**config.mk**
```make
export PLATFORM = asap7
export DESIGN_NAME = multi_pulse_scheduler
export DESIGN_NICKNAME = d
export VERILOG_FILES = /design/src/rtl/multi_pulse_scheduler.sv
export SDC_FILE = /design/constraint.sdc
export NUM_CORES = 1
export LEC_CHECK = 0
export ABC_AREA = 1
export BUFFER_PORTS_ARGS = -buffer_cell BUFx2_ASAP7_75t_R
export CORE_MARGIN = 1
export CORE_UTILIZATION = 58
export CORNER = TC
export DETAILED_ROUTE_END_ITERATION = 8
export MAX_ROUTING_LAYER = M5
export PLACE_DENSITY = 0.84
export SYNTH_ARGS = -nofsm -noshare
export SYNTH_HDL_FRONTEND = slang
export SYNTH_SLANG_ARGS = --single-unit
```
**constraint.sdc**
```tcl
# times in ps, capacitances in fF
create_clock -name clk -period 560 [get_ports clk]
set_clock_uncertainty 20 [all_clocks]
set_input_delay 28 -clock clk [delete_from_list [all_inputs] [get_ports clk]]
set_output_delay 28 -clock clk [all_outputs]
set_load 1 [all_outputs]
```
**src/rtl/multi_pulse_scheduler.sv**
```systemverilog
// N-channel programmable tick generator: per-channel period, pulse width and
// periodic/one-shot mode, with shadowed configuration applied at period wraps.
module multi_pulse_scheduler #(
    parameter int CLOCK_FREQ          = 50_000_000,
    parameter int DEFAULT_INTERVAL_MS = 60,
    parameter int DEFAULT_PERIOD      = (CLOCK_FREQ / 1000) * DEFAULT_INTERVAL_MS,
    parameter int NUM_CH              = 4,
    parameter int CNT_W               = 32,
    parameter int PW_W                = 8,
    localparam int CH_W               = (NUM_CH > 1) ? $clog2(NUM_CH) : 1
) (
    input  logic              clk,
    input  logic              rst,
    input  logic              cfg_we,
    input  logic [CH_W-1:0]   cfg_ch,
    input  logic [CNT_W-1:0]  cfg_period,
    input  logic [PW_W-1:0]   cfg_width,
    input  logic              cfg_mode,
    input  logic [NUM_CH-1:0] ch_en,
    input  logic [NUM_CH-1:0] start,
    output logic [NUM_CH-1:0] pulse_out,
    output logic [NUM_CH-1:0] busy
);

    typedef enum logic {
        IDLE = 1'b0,
        RUN  = 1'b1
    } state_t;

    localparam logic [CNT_W-1:0] DEF_P_RAW = CNT_W'(DEFAULT_PERIOD);
    localparam logic [CNT_W-1:0] DEF_P_EFF = CNT_W'((DEFAULT_PERIOD < 2) ? 2 : DEFAULT_PERIOD);

    function automatic logic [CNT_W-1:0] clamp_period(input logic [CNT_W-1:0] p);
        return (p < CNT_W'(2)) ? CNT_W'(2) : p;
    endfunction

    // Width is limited to P-1 so every period has at least one low cycle.
    function automatic logic [PW_W-1:0] clamp_width(input logic [PW_W-1:0] w,
                                                    input logic [CNT_W-1:0] p);
        logic [CNT_W-1:0] lim;
        lim = p - CNT_W'(1);
        if (w == '0)
            return PW_W'(1);
        else if (CNT_W'(w) > lim)
            return PW_W'(lim);
        else
            return w;
    endfunction

    for (genvar i = 0; i < NUM_CH; i++) begin : g_ch
        state_t           state_q, state_d;
        logic [CNT_W-1:0] cnt_q, cnt_d, cnt_inc;
        logic [CNT_W-1:0] act_p_q, act_p_d, sh_p_q, sh_p_d, eff_p;
        logic [PW_W-1:0]  act_w_q, act_w_d, sh_w_q, sh_w_d, eff_w;
        logic [PW_W-1:0]  pw_q, pw_d;
        logic             act_m_q, act_m_d, sh_m_q, sh_m_d;
        logic             pulse_q, pulse_d;
        logic             en_prev_q, wr_hit, en_rise, cnt_wrap;

        assign wr_hit   = cfg_we && (cfg_ch == CH_W'(i));
        assign sh_p_d   = wr_hit ? cfg_period : sh_p_q;
        assign sh_w_d   = wr_hit ? cfg_width  : sh_w_q;
        assign sh_m_d   = wr_hit ? cfg_mode   : sh_m_q;
        assign eff_p    = clamp_period(sh_p_d);
        assign eff_w    = clamp_width(sh_w_d, eff_p);
        assign en_rise  = ch_en[i] && !en_prev_q;
        assign cnt_inc  = cnt_q + CNT_W'(1);
        assign cnt_wrap = (cnt_q == act_p_q - CNT_W'(1));

        always_comb begin
            // NOTE: every signal written here gets its default first, so no path infers a latch.
            state_d = state_q;
            cnt_d   = cnt_q;
            pulse_d = pulse_q;
            pw_d    = pw_q;
            act_p_d = act_p_q;
            act_w_d = act_w_q;
            act_m_d = act_m_q;
            case (state_q)
                IDLE: begin
                    // Idle channels track the shadow directly, including a same-cycle write.
                    act_p_d = eff_p;
                    act_w_d = eff_w;
                    act_m_d = sh_m_d;
                    cnt_d   = '0;
                    pulse_d = 1'b0;
                    if (ch_en[i] && (start[i] || (en_rise && !sh_m_d)))
                        state_d = RUN;
                end
                RUN: begin
                    if (!ch_en[i]) begin
                        state_d = IDLE;
                        cnt_d   = '0;
                        pulse_d = 1'b0;
                    end else if (start[i]) begin
                        cnt_d   = '0;
                        pulse_d = 1'b0;
                    end else if (cnt_wrap) begin
                        // The pulse launched here keeps the width in force before the update.
                        cnt_d   = '0;
                        pulse_d = 1'b1;
                        pw_d    = act_w_q;
                        act_p_d = eff_p;
                        act_w_d = eff_w;
                        act_m_d = sh_m_d;
                    end else begin
                        cnt_d = cnt_inc;
                        if (pulse_q && (cnt_inc >= CNT_W'(pw_q))) begin
                            pulse_d = 1'b0;
                            if (act_m_q) begin
                                state_d = IDLE;
                                cnt_d   = '0;
                            end
                        end
                    end
                end
                default: state_d = IDLE;
            endcase
        end

        always_ff @(posedge clk) begin
            if (rst) begin
                state_q   <= IDLE;
                cnt_q     <= '0;
                pulse_q   <= 1'b0;
                pw_q      <= PW_W'(1);
                act_p_q   <= DEF_P_EFF;
                act_w_q   <= PW_W'(1);
                act_m_q   <= 1'b0;
                sh_p_q    <= DEF_P_RAW;
                sh_w_q    <= PW_W'(1);
                sh_m_q    <= 1'b0;
                en_prev_q <= 1'b0;
            end else begin
                // NOTE: non-blocking assignments so every register samples pre-edge values.
                state_q   <= state_d;
                cnt_q     <= cnt_d;
                pulse_q   <= pulse_d;
                pw_q      <= pw_d;
                act_p_q   <= act_p_d;
                act_w_q   <= act_w_d;
                act_m_q   <= act_m_d;
                sh_p_q    <= sh_p_d;
                sh_w_q    <= sh_w_d;
                sh_m_q    <= sh_m_d;
                en_prev_q <= ch_en[i];
            end
        end

        assign pulse_out[i] = pulse_q;
        assign busy[i]      = (state_q == RUN);
    end

endmodule

```
**asap7_excerpts/config.mk**
```make
# Excerpt of asap7/config.mk
# The design's config.mk overrides what is set with ?=.
export DONT_USE_CELLS          = *x1p*_ASAP7* *xp*_ASAP7*
export DONT_USE_CELLS          += SDF* ICG*
export IO_PLACER_H             ?= M4
export IO_PLACER_V             ?= M5
export PLACE_DENSITY ?= 0.60
export MIN_ROUTING_LAYER       ?= M2
export MIN_CLK_ROUTING_LAYER   ?= M4
export MAX_ROUTING_LAYER       ?= M7
```
**asap7_excerpts/tech.lef**
```lef
# Excerpt of asap7/lef/asap7_tech_1x_201209.lef
LAYER M2
  TYPE ROUTING ;
  DIRECTION HORIZONTAL ;
  WIDTH 0.018 ;
  PITCH 0.045 0.036 ;
END M2
LAYER M3
  TYPE ROUTING ;
  DIRECTION VERTICAL ;
  PITCH 0.036 ;
  WIDTH 0.018 ;
END M3
LAYER M4
  TYPE ROUTING ;
  DIRECTION HORIZONTAL ;
  PITCH 0.048 ;
  WIDTH 0.024 ;
END M4
LAYER M5
  TYPE ROUTING ;
  DIRECTION VERTICAL ;
  PITCH 0.048 ;
  WIDTH 0.024 ;
END M5
LAYER M6
  TYPE ROUTING ;
  DIRECTION HORIZONTAL ;
  PITCH 0.064 ;
  WIDTH 0.032 ;
END M6
LAYER M7
  TYPE ROUTING ;
  DIRECTION VERTICAL ;
  PITCH 0.064 ;
  WIDTH 0.032 ;
  TYPE ROUTING ;
  DIRECTION VERTICAL ;
END M7
# Excerpt of asap7/lef/asap7sc7p5t_28_R_1x_220121a.lef
SITE asap7sc7p5t
  CLASS CORE ;
  SIZE 0.054 BY 0.270 ;
END asap7sc7p5t
```
**asap7_excerpts/setRC.tcl**
```tcl
# Excerpt of asap7/setRC.tcl
# kohm/um and fF/um, for estimates until the routed wires are extracted.
set_layer_rc -layer M2 -resistance 4.62311E-02 -capacitance 1.84542E-01
set_layer_rc -layer M3 -resistance 3.63251E-02 -capacitance 1.53955E-01
set_layer_rc -layer M4 -resistance 2.03083E-02 -capacitance 1.89434E-01
set_layer_rc -layer M5 -resistance 1.93005E-02 -capacitance 1.71593E-01
set_layer_rc -layer M6 -resistance 1.18619E-02 -capacitance 1.76146E-01
set_layer_rc -layer M7 -resistance 1.25311E-02 -capacitance 1.47030E-01
set_wire_rc -signal -resistance 3.23151E-02 -capacitance 1.73323E-01
set_wire_rc -clock -resistance 5.13971E-02 -capacitance 1.44549E-01
```
**asap7_excerpts/cells.lib**
```liberty
/* Excerpt of the cell library that the flow read, with its values unchanged. It holds, for a
   selection of cell families, the type with the most total area after synthesis (run 1). It also
   covers part of the worst setup path after synthesis (run 1). Some of that path's arcs have their
   delay table, in full. Units and nominal conditions, the same in each file, are given once. Other
   cells, attributes and tables are omitted. */
/* asap7/lib/NLDM/asap7sc7p5t_AO_RVT_TT_nldm_211120.lib.gz */
library (asap7sc7p5t_AO_RVT_TT_nldm_211120) {
  delay_model : table_lookup;
  capacitive_load_unit (1,ff);
  leakage_power_unit : "1pW";
  time_unit : "1ps";
  voltage_unit : "1V";
  nom_temperature : 25;
  nom_voltage : 0.7;
  operating_conditions (PVT_0P7V_25C) {
    process : 1;
    temperature : 25;
    voltage : 0.7;
  }
  lu_table_template (delay_template_7x7_x1) {
    variable_1 : input_net_transition;
    variable_2 : total_output_net_capacitance;
  }
  cell (AOI21x1_ASAP7_75t_R) {
    area : 0.11664;
    pin (Y) {
      direction : output;
      function : "(!A1 * !B) + (!A2 * !B)";
      timing () {
        related_pin : "A2";
        timing_sense : negative_unate;
        timing_type : combinational;
        cell_fall (delay_template_7x7_x1) {
          index_1 ("5, 10, 20, 40, 80, 160, 320");
          index_2 ("0.36, 0.72, 1.44, 2.88, 5.76, 11.52, 23.04");
          values ( \
            "6.73673, 7.811, 9.91174, 14.0489, 22.2616, 38.611, 71.2848", \
            "7.90629, 9.02455, 11.1392, 15.2868, 23.5011, 39.8788, 72.515", \
            "9.68339, 10.9649, 13.3614, 17.7008, 25.9404, 42.3269, 74.9015", \
            "12.2613, 13.8808, 16.7794, 21.8327, 30.7354, 47.1422, 79.8268", \
            "15.6422, 17.7701, 21.5903, 27.9274, 38.5339, 56.5924, 89.5696", \
            "19.6547, 22.5813, 27.8031, 36.315, 50.07, 71.9554, 108.557", \
            "24.397, 28.3656, 35.4219, 46.8271, 65.4933, 93.9671, 138.275" \
          );
        }
      }
    }
    pin (A1) {
      direction : input;
      capacitance : 1.11252;
      rise_capacitance : 1.09883;
      fall_capacitance : 1.11252;
    }
    pin (A2) {
      direction : input;
      capacitance : 0.963289;
      rise_capacitance : 0.963289;
      fall_capacitance : 0.962465;
    }
    pin (B) {
      direction : input;
      capacitance : 1.13437;
      rise_capacitance : 1.13437;
      fall_capacitance : 1.1324;
    }
  }
}
/* asap7/lib/NLDM/asap7sc7p5t_OA_RVT_TT_nldm_211120.lib.gz */
library (asap7sc7p5t_OA_RVT_TT_nldm_211120) {
  cell (OAI21x1_ASAP7_75t_R) {
    area : 0.11664;
    leakage_power () {
      value : 140.085;
    }
    pin (Y) {
      direction : output;
      function : "(!A1 * !A2) + (!B)";
    }
    pin (A1) {
      direction : input;
      capacitance : 1.1124;
      rise_capacitance : 1.1124;
      fall_capacitance : 1.09705;
    }
    pin (A2) {
      direction : input;
      capacitance : 0.952497;
      rise_capacitance : 0.952497;
      fall_capacitance : 0.952422;
    }
    pin (B) {
      direction : input;
      capacitance : 1.25069;
      rise_capacitance : 1.24855;
      fall_capacitance : 1.25069;
    }
  }
}
/* asap7/lib/NLDM/asap7sc7p5t_SEQ_RVT_TT_nldm_220123.lib */
library (asap7sc7p5t_SEQ_RVT_TT_nldm_220123) {
  lu_table_template (delay_template_7x7) {
    variable_1 : input_net_transition;
    variable_2 : total_output_net_capacitance;
  }
  cell (DFFHQNx1_ASAP7_75t_R) {
    area : 0.2916;
    leakage_power () {
      value : 229.737;
    }
    pin (QN) {
      direction : output;
      function : "IQN";
      timing () {
        related_pin : "CLK";
        timing_sense : non_unate;
        timing_type : rising_edge;
        cell_fall (delay_template_7x7) {
          index_1 ("5, 10, 20, 40, 80, 160, 320");
          index_2 ("0.72, 1.44, 2.88, 5.76, 11.52, 23.04, 46.08");
          values ( \
            "45.3965, 50.6291, 58.9449, 71.3712, 92.0028, 130.155, 205.035", \
            "47.1353, 52.3665, 60.6831, 73.1098, 93.7363, 131.906, 206.78", \
            "50.4067, 55.6394, 63.9543, 76.3841, 97.0178, 135.181, 210.049", \
            "56.0443, 61.2689, 69.5821, 82.014, 102.663, 140.816, 215.688", \
            "63.7522, 69.0054, 77.3232, 89.7627, 110.403, 148.556, 223.446", \
            "74.2208, 79.4393, 87.7537, 100.194, 120.85, 159.017, 233.905", \
            "88.24, 93.4425, 101.744, 114.199, 134.848, 173.039, 247.907" \
          );
        }
      }
    }
    pin (CLK) {
      direction : input;
      capacitance : 0.474736;
      rise_capacitance : 0.474467;
      fall_capacitance : 0.474736;
    }
    pin (D) {
      direction : input;
      capacitance : 0.558822;
      rise_capacitance : 0.558822;
      fall_capacitance : 0.555706;
    }
    ff (IQN,IQNN) {
      clocked_on : "CLK";
      next_state : "!D";
    }
  }
}
/* asap7/lib/NLDM/asap7sc7p5t_SIMPLE_RVT_TT_nldm_211120.lib.gz */
library (asap7sc7p5t_SIMPLE_RVT_TT_nldm_211120) {
  lu_table_template (delay_template_7x7_x1) {
    variable_1 : input_net_transition;
    variable_2 : total_output_net_capacitance;
  }
  cell (NAND2x1_ASAP7_75t_R) {
    area : 0.08748;
    pin (Y) {
      direction : output;
      function : "(!A) + (!B)";
      timing () {
        related_pin : "B";
        timing_sense : negative_unate;
        timing_type : combinational;
        cell_rise (delay_template_7x7_x1) {
          index_1 ("5, 10, 20, 40, 80, 160, 320");
          index_2 ("0.72, 1.44, 2.88, 5.76, 11.52, 23.04, 46.08");
          values ( \
            "8.419, 11.4826, 17.3441, 28.825, 51.5979, 97.0323, 187.847", \
            "10.162, 13.1686, 19.0423, 30.5922, 53.3917, 98.8044, 189.635", \
            "13.3084, 16.7799, 22.6515, 34.1504, 57.0868, 102.469, 193.251", \
            "17.7759, 22.5123, 29.8862, 41.8162, 64.6018, 110.272, 200.694", \
            "24.1527, 30.6965, 40.686, 55.8825, 79.3889, 124.63, 215.237", \
            "33.4962, 42.2914, 56.0224, 77.1194, 108.249, 155.287, 246.146", \
            "47.5216, 58.9688, 78.0247, 106.629, 149.89, 212.137, 307.112" \
          );
        }
      }
    }
    pin (A) {
      direction : input;
      capacitance : 0.990183;
      rise_capacitance : 0.990183;
      fall_capacitance : 0.953971;
    }
    pin (B) {
      direction : input;
      capacitance : 0.990331;
      rise_capacitance : 0.988843;
      fall_capacitance : 0.990331;
    }
  }
  cell (NOR2x1_ASAP7_75t_R) {
    area : 0.08748;
    leakage_power () {
      value : 82.0628;
    }
    pin (Y) {
      direction : output;
      function : "(!A * !B)";
    }
    pin (A) {
      direction : input;
      capacitance : 1.00136;
      rise_capacitance : 0.963743;
      fall_capacitance : 1.00136;
    }
    pin (B) {
      direction : input;
      capacitance : 1.01718;
      rise_capacitance : 1.01718;
      fall_capacitance : 1.01471;
    }
  }
}
```
[The excerpt's cells in the synthesized netlist (run 1)]
Instances and area
  DFFHQNx1: count 500, area 145.800 um2
  OAI21x1: count 609, area 71.034 um2
  NOR2x1: count 682, area 59.661 um2
  NAND2x1: count 517, area 45.227 um2
  AOI21x1: count 195, area 22.745 um2
  other types (39): count 2322, area 230.466 um2
  all cells: count 4825, area 574.933 um2

[Worst setup path after synthesis (run 1), arc by arc]
OpenSTA, ideal clock, no wires.
Start of the path
  path type: register to register
  clock arrival at the launching flip-flop: 0.0 ps
Arcs
  DFFHQNx1: timing arc CLK -> QN, edges rise -> fall, slew at the input 0.0 ps, load capacitance 2.93 fF, arc delay 57.4 ps, arrival at the output 57.4 ps
  NAND2x1: timing arc A -> Y, edges fall -> rise, slew at the input 35.3 ps, load capacitance 2.45 fF, arc delay 28.4 ps, arrival at the output 85.8 ps
  NOR2x1: timing arc B -> Y, edges rise -> fall, slew at the input 33.0 ps, load capacitance 3.91 fF, arc delay 27.5 ps, arrival at the output 113.4 ps
  NAND2x2: timing arc A -> Y, edges fall -> rise, slew at the input 35.4 ps, load capacitance 5.67 fF, arc delay 30.1 ps, arrival at the output 143.5 ps
  NOR2x1: timing arc A -> Y, edges rise -> fall, slew at the input 36.1 ps, load capacitance 3.20 fF, arc delay 27.8 ps, arrival at the output 171.3 ps
  NAND3x1: timing arc A -> Y, edges fall -> rise, slew at the input 31.6 ps, load capacitance 3.17 fF, arc delay 29.4 ps, arrival at the output 200.7 ps
  NOR3x1: timing arc A -> Y, edges rise -> fall, slew at the input 43.7 ps, load capacitance 4.69 fF, arc delay 34.9 ps, arrival at the output 235.6 ps
  NAND2x1: timing arc B -> Y, edges fall -> rise, slew at the input 44.5 ps, load capacitance 3.17 fF, arc delay 32.3 ps, arrival at the output 267.9 ps
  NOR3x1: timing arc A -> Y, edges rise -> fall, slew at the input 38.4 ps, load capacitance 3.75 fF, arc delay 30.0 ps, arrival at the output 297.9 ps
  NAND3x1: timing arc A -> Y, edges fall -> rise, slew at the input 39.0 ps, load capacitance 4.41 fF, arc delay 37.1 ps, arrival at the output 335.0 ps
  NOR2x1: timing arc B -> Y, edges rise -> fall, slew at the input 54.5 ps, load capacitance 1.83 fF, arc delay 23.9 ps, arrival at the output 358.9 ps
  NAND2x1: timing arc B -> Y, edges fall -> rise, slew at the input 27.6 ps, load capacitance 2.33 fF, arc delay 23.0 ps, arrival at the output 381.9 ps
  NOR2x1: timing arc B -> Y, edges rise -> fall, slew at the input 31.5 ps, load capacitance 1.47 fF, arc delay 17.7 ps, arrival at the output 399.6 ps
  OAI21x1: timing arc A2 -> Y, edges fall -> rise, slew at the input 18.2 ps, load capacitance 2.24 fF, arc delay 19.9 ps, arrival at the output 419.5 ps
  NOR2x1: timing arc B -> Y, edges rise -> fall, slew at the input 28.3 ps, load capacitance 1.29 fF, arc delay 16.1 ps, arrival at the output 435.5 ps
  NAND3x1: timing arc A -> Y, edges fall -> rise, slew at the input 17.6 ps, load capacitance 1.02 fF, arc delay 15.3 ps, arrival at the output 450.8 ps
  NOR2x1: timing arc B -> Y, edges rise -> fall, slew at the input 22.1 ps, load capacitance 1.95 fF, arc delay 17.2 ps, arrival at the output 468.0 ps
  AOI21x1: timing arc A2 -> Y, edges fall -> rise, slew at the input 19.5 ps, load capacitance 3.79 fF, arc delay 26.2 ps, arrival at the output 494.2 ps
  BUFx3: timing arc A -> Y, edges rise -> rise, slew at the input 44.1 ps, load capacitance 9.40 fF, arc delay 38.1 ps, arrival at the output 532.2 ps
  AOI21x1: timing arc A2 -> Y, edges rise -> fall, slew at the input 32.0 ps, load capacitance 0.95 fF, arc delay 13.6 ps, arrival at the output 545.8 ps
  NAND2x1: timing arc A -> Y, edges fall -> rise, slew at the input 16.7 ps, load capacitance 0.56 fF, arc delay 13.9 ps, arrival at the output 559.7 ps
End of the path
  arrival: 559.7 ps
  required time: 519.4 ps
  slack: -40.4 ps

==> results.ini, run 1 <==
[status]
status=complete, but fails checks
violations=setup timing

[detailed_routing]
route.detailed.drc=0
via_per_inst=7.37
m3WireLength_mm=7.11
drt_wl_total_mm=13.7
route.layer.m2.wl_mm=4.71
drtPass1Iterations=5
final_antenna_net_count=0
drt_iter0_drc=696
dr_wl_m4_mm=1.58
wl_per_cell_um=2.29
dr_total_vias=44165

[flow_run]
drv_cap=0

[setup_path]
cp_data_required_time_ps=632
cp.arrival_ps=637
critPathKind=flop to flop
reg2reg_from=g_ch[2].cnt_q[1]
cpPeakStageDelay_ps=58
crit_start=g_ch[2].cnt_q[1]
start_kind=flop
endpoint_kind=flop
path_max_fanout=8
crit_family=simple AND/OR/NAND/NOR gates
slowest_stage=DFFHQNx1
crit_chain=NOR2x1 > AND3x4 > NAND2x2 > NOR2x2 > AND3x4 > NAND2x2 > NOR2x2 > NAND2x2 > NOR2x2 > NAND2x2 > NOR2x1 > NAND2x1 > BUFx3 > XOR2x2 > OR4x1 > OAI21x1 > NAND3x2 > BUFx6f > NOR2x2
crit_buf_inv=2

[clock_tree]
cts_tree=built
clockBufferDepth=3
cts_root_buf=BUFx8
clock_latency_ps=111
cts_buffers=30
path_clk_slew_ps=18
htreeDepth=1
cts.sinks=500

[global_route]
grt_max_degree=96
grt.total_usage_pct=18.3
grt_pass1_vias=39698
grt_pass1_wl_mm=20.6
grt-ovfl-total=0

[place]
place_congestion=0.744
placed_cells=5627
hpwlAfterDp_mm=10.3
io_buffer_count=61

[cells_and_area]
final_cell_mix=BUFx3 (654), NOR2x1 (651), INVx1 (629), OAI21x1 (609), DFFHQNx1 (500)
nNetsFinal=5731
num_antenna_cells=0
area_growth_syn_to_layout_pct=18.1
final_util_pct=69.0
fillers=4441
multi_input_area_um2=388
final_common_cell=BUFx3
drive_above_1_share_pct=32.5
stdcell_count=5992
seqCellArea_um2=146

[logic_synthesis]
netlist_instances=4825
syn_area_per_cell_um2=0.119
syn_nets=4879
synth_area_leaders=DFFHQNx1 (25%), OAI21x1 (12%), NOR2x1 (10%), XOR2x2 (8.1%), NAND2x1 (7.9%)
ys_ff_latch=500
synth-seq-area-share_pct=25.4
yosys_warnings=1
synth_cell_type_count=44
synth_top_area_share_pct=25.4
synth_ff_type=DFFHQNx1
async_flop_share_pct=0
synth_area_um2=575
post-synth-top-area-cell=DFFHQNx1

[sta]
tightest_slew_ps=256
min_period_over_period_pct=101
rsz0062_at_grt=yes
maxClockFrequency_ghz=1.77
layout_setup_ws_ps=-5.30
holdWs_ps=6.34
min_period_ps=565
tns_ps=-73.2
maxSlewViolCount=0
final-hold-violation-count=0
maxSlewHeadroom_pct=20.1
setup_violations=29

[die]
rows=116
pin_count=62
die_h_um=33.5
dieArea_um2=1120
core_area_um2=984
initial_utilization_pct=58.4
die_w_um=33.5

[power_and_ir_drop]
powerDensity_nw_per_um2=4260
vdd_ir_drop_max_mv=3.36
p_leak_nw=655

[worst_hold_path]
hp-class=input pin to flop
hold_start=cfg_mode

==> where the power goes <==
group          leakage (nW)  internal (W)  switching, W  total (W)
combinational           524      0.000374      0.000466   0.000841
clock                  21.2      0.000479      0.000429   0.000908
sequential              110       0.00111     0.0000332    0.00114
total                   655       0.00196      0.000929    0.00289
==> synthesized netlist by cell type (2+ instances only) <==
cell type and number:
NOR2x1 682, INVx1 636, OAI21x1 609, NAND2x1 517
DFFHQNx1 500, XOR2x2 289, AOI21x1 195, AND2x2 176
AO21x1 171, NAND3x1 166, AND3x1 154, BUFx2 139
NOR3x1 120, OA21x2 73, AND4x1 52, XNOR2x2 51
OR3x1 45, BUFx3 41, OR4x1 31, OR2x2 30
AOI211x1 22, BUFx6f 22, MAJx2 16, NAND2x2 11
NOR2x2 11, AND5x1 10, BUFx4f 10, OR5x1 8
NAND3x2 6, AND2x4 4, AO221x1 3, AO22x1 3
AOI22x1 3, INVx2 3, NOR3x2 3, AO32x1 2
OA211x2 2, OA22x2 2, OAI22x1 2
==> sequential cells by signal, summed over array words and instances (netlist names) <==
signal          cells
g_ch.act_w_q       32
g_ch.cnt_q        128
g_ch.pw_q          32
g_ch.state_q        4
g_ch.sh_m_q         4
g_ch.act_p_q      128
g_ch.act_m_q        4
g_ch.en_prev_q      4
g_ch.pulse_q        4
g_ch.sh_w_q        32
g_ch.sh_p_q       128
==> area by class of cell <==
class,count,share of cell area [%]
clock inverter,15,0.372
inverter,640,4.16
timing repair buffer,1033,13.9
multi-input combinational,3472,57.1
clock buffer,41,1.78
tap,291,1.25
sequential,500,21.5
==> worst register-to-register path: cells and delay by family, from the launching register on <==
family,cells,stage delay (ps)
compound gates,1,33
simple gates,15,353
flops,1,58
buf+inv,2,56
xor+xnor,1,30
==> stage by stage <==
| step | worst slack (ps) | power, W | instance area [µm²] |
|---|---|---|---|
| floorplan | -11.4 | 0.00176 | 578 |
| global placement | -32.0 | 0.00195 | 634 |
| detailed placement | -37.9 | 0.00196 | 634 |
| CTS | -3.72 | 0.00286 | 666 |
| global route | -24.2 | 0.00295 | 679 |
| finish | -5.30 | 0.00289 | 679 |
==> path summary, 6_finish.rpt <==
kind | endpoint | slack, ps | depth (start not counted)
worst min-delay path | g_ch[2].sh_m_q | 6 | 6
worst max register to register | g_ch[2].cnt_q[2] | -5 | 19
worst min register to register | g_ch[0].pw_q[7] | 27 | 1
worst max-delay path | g_ch[2].cnt_q[2] | -5 | 19
==> routing by layer <==
metal / global-route usage [%] / share of wire (%) / vias to the layer above
M6: - / 0 / 0
M3: 30.6 / 52 / 2635
M5: 1.95 / 2.4 / 0
M2: 32.9 / 34 / 24067
M4: 2.26 / 12 / 260
M1: - / - / 17203
M7: - / 0 / -
==> logic make-up (layout without fill, tap and decap cells) <==
group	after synthesis	after routing	share of synthesized area, %
buffers and inverters	853	1729	8.08
xor gates and xnor gates	340	340	9.48
adders and majority gates	16	16	0.365
and+or+nand+nor	2027	2027	35.4
DFF	500	500	25.4
AOI/OAI and AO/OA	1089	1089	21.4
==> repair_timing <==
action	4_1_cts	5_1_grt
setup endpoints to repair	70	284
hold buffers	220	0
pin swaps	8	78
cloned	2	19
gates resized for setup	11	126
setup buffers	9	60
hold endpoints to repair	438	0
(Power assumes the default switching activity.)
==> run 2: changes to the inputs <==
--- a/config.mk
+++ b/config.mk
@@ -8,11 +8,12 @@
 export ABC_AREA = 1
 export BUFFER_PORTS_ARGS = -buffer_cell BUFx2_ASAP7_75t_R
 export CORE_MARGIN = 1
-export CORE_UTILIZATION = 58
+export CORE_UTILIZATION = 50
 export CORNER = TC
 export DETAILED_ROUTE_END_ITERATION = 8
 export MAX_ROUTING_LAYER = M5
-export PLACE_DENSITY = 0.84
+export PLACE_DENSITY = 0.75
+export SETUP_SLACK_MARGIN = 20.0
 export SYNTH_ARGS = -nofsm -noshare
 export SYNTH_HDL_FRONTEND = slang
 export SYNTH_SLANG_ARGS = --single-unit
==> run 2 against run 1 <==
The flow now finishes without violations. Core utilization fell by 8.1 points. Non-clock buffer count up 75. Sequential share of layout area down 0.52 points. Hold slack got worse by 0.15 ps. First-iteration DRC count fell by 1.3%. Via count fell by 0.78%. Critical path depth up 3. Largest power group unchanged.
==> results.ini, run 2 (synthesized netlist as in run 1, its figures left out) <==
[status]
status=finished, final reports clean

[clock_tree]
clockBufferDepth=3  ; unchanged
cts_root_buf=BUFx8
cts_tree=built
path_clk_slew_ps=19  ; about the same
clock_latency_ps=111  ; about the same
htreeDepth=1  ; unchanged
cts.sinks=500  ; unchanged
cts_buffers=30  ; unchanged

[setup_path]
cp.arrival_ps=622  ; -16 ps
path_max_fanout=9  ; +1
start_kind=flop
path_common_cell=NOR2x1
cp_data_required_time_ps=633  ; about the same
slowest_stage=DFFHQNx1
cpPeakStageDelay_ps=55  ; -4 ps
crit_chain=AND2x2 > AND3x1 > NAND2x1 > NOR2x1 > AND2x4 > NAND3x2 > NOR3x2 > NAND3x1 > NOR2x1 > AND2x4 > NAND3x2 > NOR2x1 > XNOR2x2 > BUFx3 > INVx2 > NAND2x1 > NOR2x1 > AOI21x1 > BUFx3 > BUFx12f > AND2x4 > NOR2x1
critPathKind=flop to flop
endpoint_kind=flop

[die]
dieArea_um2=1290  ; +15%
core_area_um2=1140  ; +16%
die_w_um=35.9  ; +7.2%
rows=125  ; +7.8%
initial_utilization_pct=50.3  ; -8.1 points
die_h_um=35.9  ; +7.2%
pin_count=62  ; unchanged

[detailed_routing]
via_per_inst=7.20  ; -2.4%
final_antenna_net_count=0  ; unchanged
route.detailed.drc=0  ; unchanged
drt_iter0_drc=687  ; -1.3%
drtPass1Iterations=6  ; +1
dr_total_vias=43819  ; -0.78%
m3WireLength_mm=7.20  ; +1.2%
dr_wl_m4_mm=1.34  ; -15%
wl_per_cell_um=2.29  ; about the same
route.layer.m2.wl_mm=5.16  ; +9.5%
drt_wl_total_mm=14.0  ; +1.7%

[global_route]
grt_max_degree=117  ; +22%
grt_pass1_vias=39076  ; -1.6%
grt.total_usage_pct=16.3  ; -1.9 points
grt-ovfl-total=0  ; unchanged
grt_pass1_wl_mm=20.8  ; +1.2%

[cells_and_area]
final_cell_mix=BUFx3 (720), INVx1 (626), NOR2x1 (625), OAI21x1 (609), DFFHQNx1 (500)
stdcell_count=6090  ; +1.6%
fin_area_um2=696  ; +2.5%
final_common_cell=BUFx3
num_antenna_cells=0  ; unchanged
nNetsFinal=5808  ; +1.3%
area_growth_syn_to_layout_pct=21.0
largestRegisters=g_ch.act_p_q x128, g_ch.cnt_q x128, g_ch.sh_p_q x128
drive_above_1_share_pct=34.2  ; +1.7 points

[power_and_ir_drop]
p_leak_nw=690  ; +5.3%
vdd_ir_drop_max_mv=3.38  ; +0.49%
total_power_w=0.00289  ; -0.14%
powerDensity_nw_per_um2=4150  ; -2.6%

[sta]
final-hold-violation-count=0  ; unchanged
rsz0062_at_grt=yes
maxSlewViolCount=0  ; unchanged
tightest_slew_ps=225  ; -30.5 ps
tns_ps=0  ; +73.2 ps
maxClockFrequency_ghz=1.82  ; +3.1%
setup_violations=0  ; -100%
min_period_over_period_pct=97.9  ; -3.0 points
min_period_ps=548  ; -16.9 ps
holdWs_ps=6.18  ; -0.153 ps
maxSlewHeadroom_pct=29.7  ; +9.5 points

[flow_run]
drv_cap=0  ; unchanged

[place]
dpl-instance-area_um2=637  ; +0.58%
place_congestion=0.722  ; -3.0%
placed_cells=5667  ; +0.71%
io_buffer_count=61  ; unchanged
hpwlAfterDp_mm=10.6  ; +2.9%

[worst_hold_path]
hp-class=input pin to flop

## run 2: changes by cell type in the layout (fill, tap and decap cells not counted), moves of 11 or more
cell,previous run,this run
BUFx3,654,720
AND2x4,7,54
AND2x2,173,126
NOR2x1,651,625
NOR2x2,42,68
BUFx12f,8,24
BUFx6f,76,87
BUFx2,280,261
## run 2: cell type report
cell class | count | area [µm²]
multi-input combinational | 3474 | 394
sequential | 500 | 146
clock buffer | 48 | 12.3
tap | 313 | 9.13
fill | 5512 | 447
inverter | 640 | 28.4
timing repair buffer | 1108 | 105
clock inverter | 7 | 1.14
## run 2: path summary, 6_finish.rpt
check                          start             endpoint  slack (ps)  depth (start not counted)
setup / recovery  g_ch[3].act_p_q[9]  g_ch[3].act_p_q[11]          12                         22
setup reg to reg  g_ch[3].act_p_q[9]  g_ch[3].act_p_q[11]          12                         22
hold reg to reg   g_ch[0].act_w_q[5]      g_ch[0].pw_q[5]          28                          1
hold / removal         cfg_period[7]    g_ch[3].sh_p_q[7]           6                          7
## run 2: power breakdown
group          leakage (nW)  switching [W]  internal, W
Combinational           559       0.000474     0.000392
Clock                  20.1       0.000407     0.000469
Sequential              110      0.0000337      0.00111
Total                   690       0.000915      0.00197
## run 2: worst max-delay path: cells and delay by family (launching register included)
family / cells / cell delay (ps)
buffers and inverters: 4 / 72
DFF: 1 / 55
xor gates and xnor gates: 1 / 34
and+or+nand+nor: 16 / 314
AOI/OAI and AO/OA: 1 / 25
## run 2: per-layer routing
metal / vias up / track usage (%) / part of all wire (%)
M4: 156 / 1.57 / 9.6
M5: 0 / 1.54 / 2.0
M2: 24082 / 30.2 / 37
M1: 17353 / - / -
M3: 2228 / 27.1 / 52
M7: - / - / 0
M6: 0 / - / 0
## run 2: what timing repair did
item                                    4_1_cts  5_1_grt
hold buffers                                198        0
pin swaps                                    45      127
gates resized for setup                      53      221
hold endpoints to repair                    393        0
setup buffers                                44       96
endpoints found under the setup margin      270      329
cloned                                        6       23
## run 2: stage by stage
stage	util (%)	setup WS, ps
final	60.9	11.6
after global routing	60.9	-5.57
after CTS	58.8	12.2
after detailed placement	55.8	-46.1
after global placement	55.8	-37.2
after floorplan	-	-11.4
==> run 3: changes to the inputs <==
--- a/config.mk
+++ b/config.mk
@@ -7,6 +7,7 @@
 export LEC_CHECK = 0
 export ABC_AREA = 1
 export BUFFER_PORTS_ARGS = -buffer_cell BUFx2_ASAP7_75t_R
+export CORE_ASPECT_RATIO = 0.9
 export CORE_MARGIN = 1
 export CORE_UTILIZATION = 50
 export CORNER = TC
==> run 3 against run 2 <==
Final cell count shrank 1.1%. Worst setup slack lost 6.0 ps. Clock power shrank 2%. Sequential share of layout area grew 0.26 points. Routed wire length grew 0.52%. Total power shrank 1.4%. Largest power group unchanged. Highest routed layer unchanged.
==> results.ini, run 3 (synthesized netlist as in run 1, its figures left out) <==
[die]
core_area_um2=1140  ; -0.48%
die_w_um=37.7  ; +5.1%
initial_utilization_pct=50.6  ; +0.24 points
dieArea_um2=1290  ; about the same
rows=118  ; -5.6%
pin_count=62  ; unchanged
die_h_um=34.2  ; -4.8%

[cells_and_area]
largestRegisters=g_ch.act_p_q x128, g_ch.cnt_q x128, g_ch.sh_p_q x128
final_cell_mix=BUFx3 (683), NOR2x1 (638), INVx1 (626), OAI21x1 (609), DFFHQNx1 (500)
area_growth_syn_to_layout_pct=19.5
num_antenna_cells=0  ; unchanged
fin_area_um2=687  ; -1.2%
fillers=5504  ; -0.15%
drive_above_1_share_pct=33.5  ; -0.77 points
final_common_cell=BUFx3
stdcell_count=6026  ; -1.1%
nNetsFinal=5761  ; -0.81%

[sta]
maxSlewHeadroom_pct=50.0  ; +20 points
min_period_ps=554  ; +6.04 ps
setup_violations=0  ; unchanged
tightest_slew_ps=160  ; -65.2 ps
final-hold-violation-count=0  ; unchanged
maxClockFrequency_ghz=1.80  ; -1.1%
rsz0062_at_grt=yes
holdWs_ps=4.48  ; -1.71 ps
min_period_over_period_pct=99.0  ; +1.1 points
maxSlewViolCount=0  ; unchanged
layout_setup_ws_ps=5.51  ; -6.04 ps

[detailed_routing]
route.layer.m2.wl_mm=5.28  ; +2.3%
drt_wl_total_mm=14.0  ; +0.52%
via_per_inst=7.28  ; +1.1%
drt_iter0_drc=604  ; -12%
wl_per_cell_um=2.33  ; +1.6%
drtPass1Iterations=6  ; unchanged
m3WireLength_mm=6.70  ; -6.9%
dr_total_vias=43856  ; +0.084%
route.detailed.drc=0  ; unchanged
final_antenna_net_count=0  ; unchanged
dr_wl_m4_mm=1.84  ; +37%

[power_and_ir_drop]
powerDensity_nw_per_um2=4140  ; -0.22%
p_clk_share_pct=30.1  ; -0.2 points
vdd_ir_drop_max_mv=2.96  ; -12%
swShare_pct=31.8  ; +0.16 points
seqPwrFrac_pct=40.2  ; +0.6 points
p_int_w=0.00194  ; -1.7%
power_frac_comb_pct=29.7  ; -0.3 points
p_leak_nw=676  ; -2.0%
p_switching_w=0.000906  ; -0.95%

[global_route]
grt_pass1_vias=38628  ; -1.1%
grt.total_usage_pct=16.2  ; -0.15 points
grt_max_degree=58  ; -50%
grt_busiest_layer=M2
globalRoutem4Util_pct=3.67  ; +2.1 points
grt_pass1_wl_mm=20.7  ; -0.70%
grt_util_m3_pct=24.9  ; -2.2 points
grtUsagem2_pct=30.4  ; +0.22 points
grt-ovfl-total=0  ; unchanged

[setup_path]
slowest_stage=DFFHQNx1
cp.arrival_ps=633  ; +12 ps
endpoint_kind=flop
r2r_slack_ps=6  ; -6 ps
start_kind=flop
crit_family=simple AND/OR/NAND/NOR gates
crit_buf_inv=1  ; -3
reg2reg_from=g_ch[2].cnt_q[1]
crit_chain=NOR2x1 > AND3x4 > NAND2x2 > NOR2x2 > AND3x4 > NAND2x2 > NOR2x2 > NAND2x2 > NOR2x2 > NAND2x2 > NOR2x1 > AND2x2 > XOR2x2 > NOR2x1 > NAND3x1 > OAI21x1 > NAND3x2 > BUFx6f > NOR2x1
reg2reg_depth=19  ; -14%
cpPeakStageDelay_ps=58  ; +3 ps
endpoint=g_ch[2].cnt_q[17]
crit_start=g_ch[2].cnt_q[1]
path_max_fanout=6  ; -3
cp_data_required_time_ps=639  ; +6 ps
critPathKind=flop to flop
rr_endpoint=g_ch[2].cnt_q[17]
cp_num_cells=19  ; -14%

[place]
place_ws_ps=-30.9  ; +15.2 ps
dpl-instance-area_um2=635  ; -0.41%
hpwlAfterDp_mm=10.6  ; -0.90%
placed_cells=5628  ; -0.69%
io_buffer_count=61  ; unchanged
place_congestion=0.703  ; -2.6%

[clock_tree]
clockBufferDepth=3  ; unchanged
cts_buffers=29  ; -3.3%
cts_tree=built
htreeDepth=1  ; unchanged
cts_root_buf=BUFx8
path_clk_slew_ps=20  ; about the same
cts.sinks=500  ; unchanged
clock_latency_ps=108  ; -3 ps

[status]
status=finished, final reports clean

[worst_hold_path]
hp-class=input pin to flop

[flow_run]
drv_cap=0  ; unchanged

run 3: timing repair:
action,4_1_cts,5_1_grt
cloned,9,23
hold endpoints to repair,414,0
resized for setup,59,180
hold buffers,201,0
endpoints found under the setup margin,292,301
setup buffers,24,87
pin swaps,23,90
run 3: area by class of cell:
cell class / count / area, µm² / share of cell area [%]
Multi-Input combinational cell: 3473 / 393 / 57.1
Clock buffer: 44 / 11.8 / 1.72
Timing Repair Buffer: 1063 / 98.9 / 14.4
Tap cell: 296 / 8.63 / 1.26
Sequential cell: 500 / 146 / 21.2
Clock inverter: 10 / 1.11 / 0.161
Inverter: 640 / 28.4 / 4.13
run 3: power by group through the flow:
| stage | clock network (W) | registers (W) | logic (W) |
|---|---|---|---|
| 2_1_floorplan | 0 | 0.00118 | 0.000584 |
| 4_1_cts | 0.000858 | 0.00114 | 0.000818 |
| 6_report | 0.000857 | 0.00114 | 0.000845 |
| 3_5_place_dp | 0 | 0.00118 | 0.000783 |
| 3_3_place_gp | 0 | 0.00118 | 0.000777 |
| 5_1_grt | 0.000887 | 0.00114 | 0.000876 |
run 3: layer usage:
metal  vias up  share of wire [%]
M7           -                  0
M6           0                  0
M5           0                1.6
M4         186                 13
M3        2384                 48
M2       24024                 38
M1       17262                  -
run 3: worst min path at each step:
stage	from	to	cells past startpoint
floorplan	cfg_period[10]	g_ch[3].sh_p_q[10]	2
global placement	g_ch[0].act_w_q[5]	g_ch[0].pw_q[5]	1
detailed placement	g_ch[0].act_w_q[1]	g_ch[0].pw_q[1]	1
CTS	cfg_period[23]	g_ch[0].sh_p_q[23]	6
global route	cfg_width[1]	g_ch[0].sh_w_q[1]	7
finish	cfg_width[1]	g_ch[0].sh_w_q[1]	7
run 3: worst min-delay path, stage by stage:
cell	delay [ps]
BUFx2	15
BUFx2	17
BUFx2	17
BUFx2	21
NAND2x1	13
OA21x2	22
NOR2x1	10
run 3: metrics by stage:
stage                     power (W)  TNS (ps)  utilization, %
after floorplan             0.00176      -428               -
after global placement      0.00196      -533            55.8
after detailed placement    0.00196     -1244            55.8
after CTS                   0.00282         0            58.7
after global routing        0.00291      -404            60.4
final                       0.00284         0            60.4
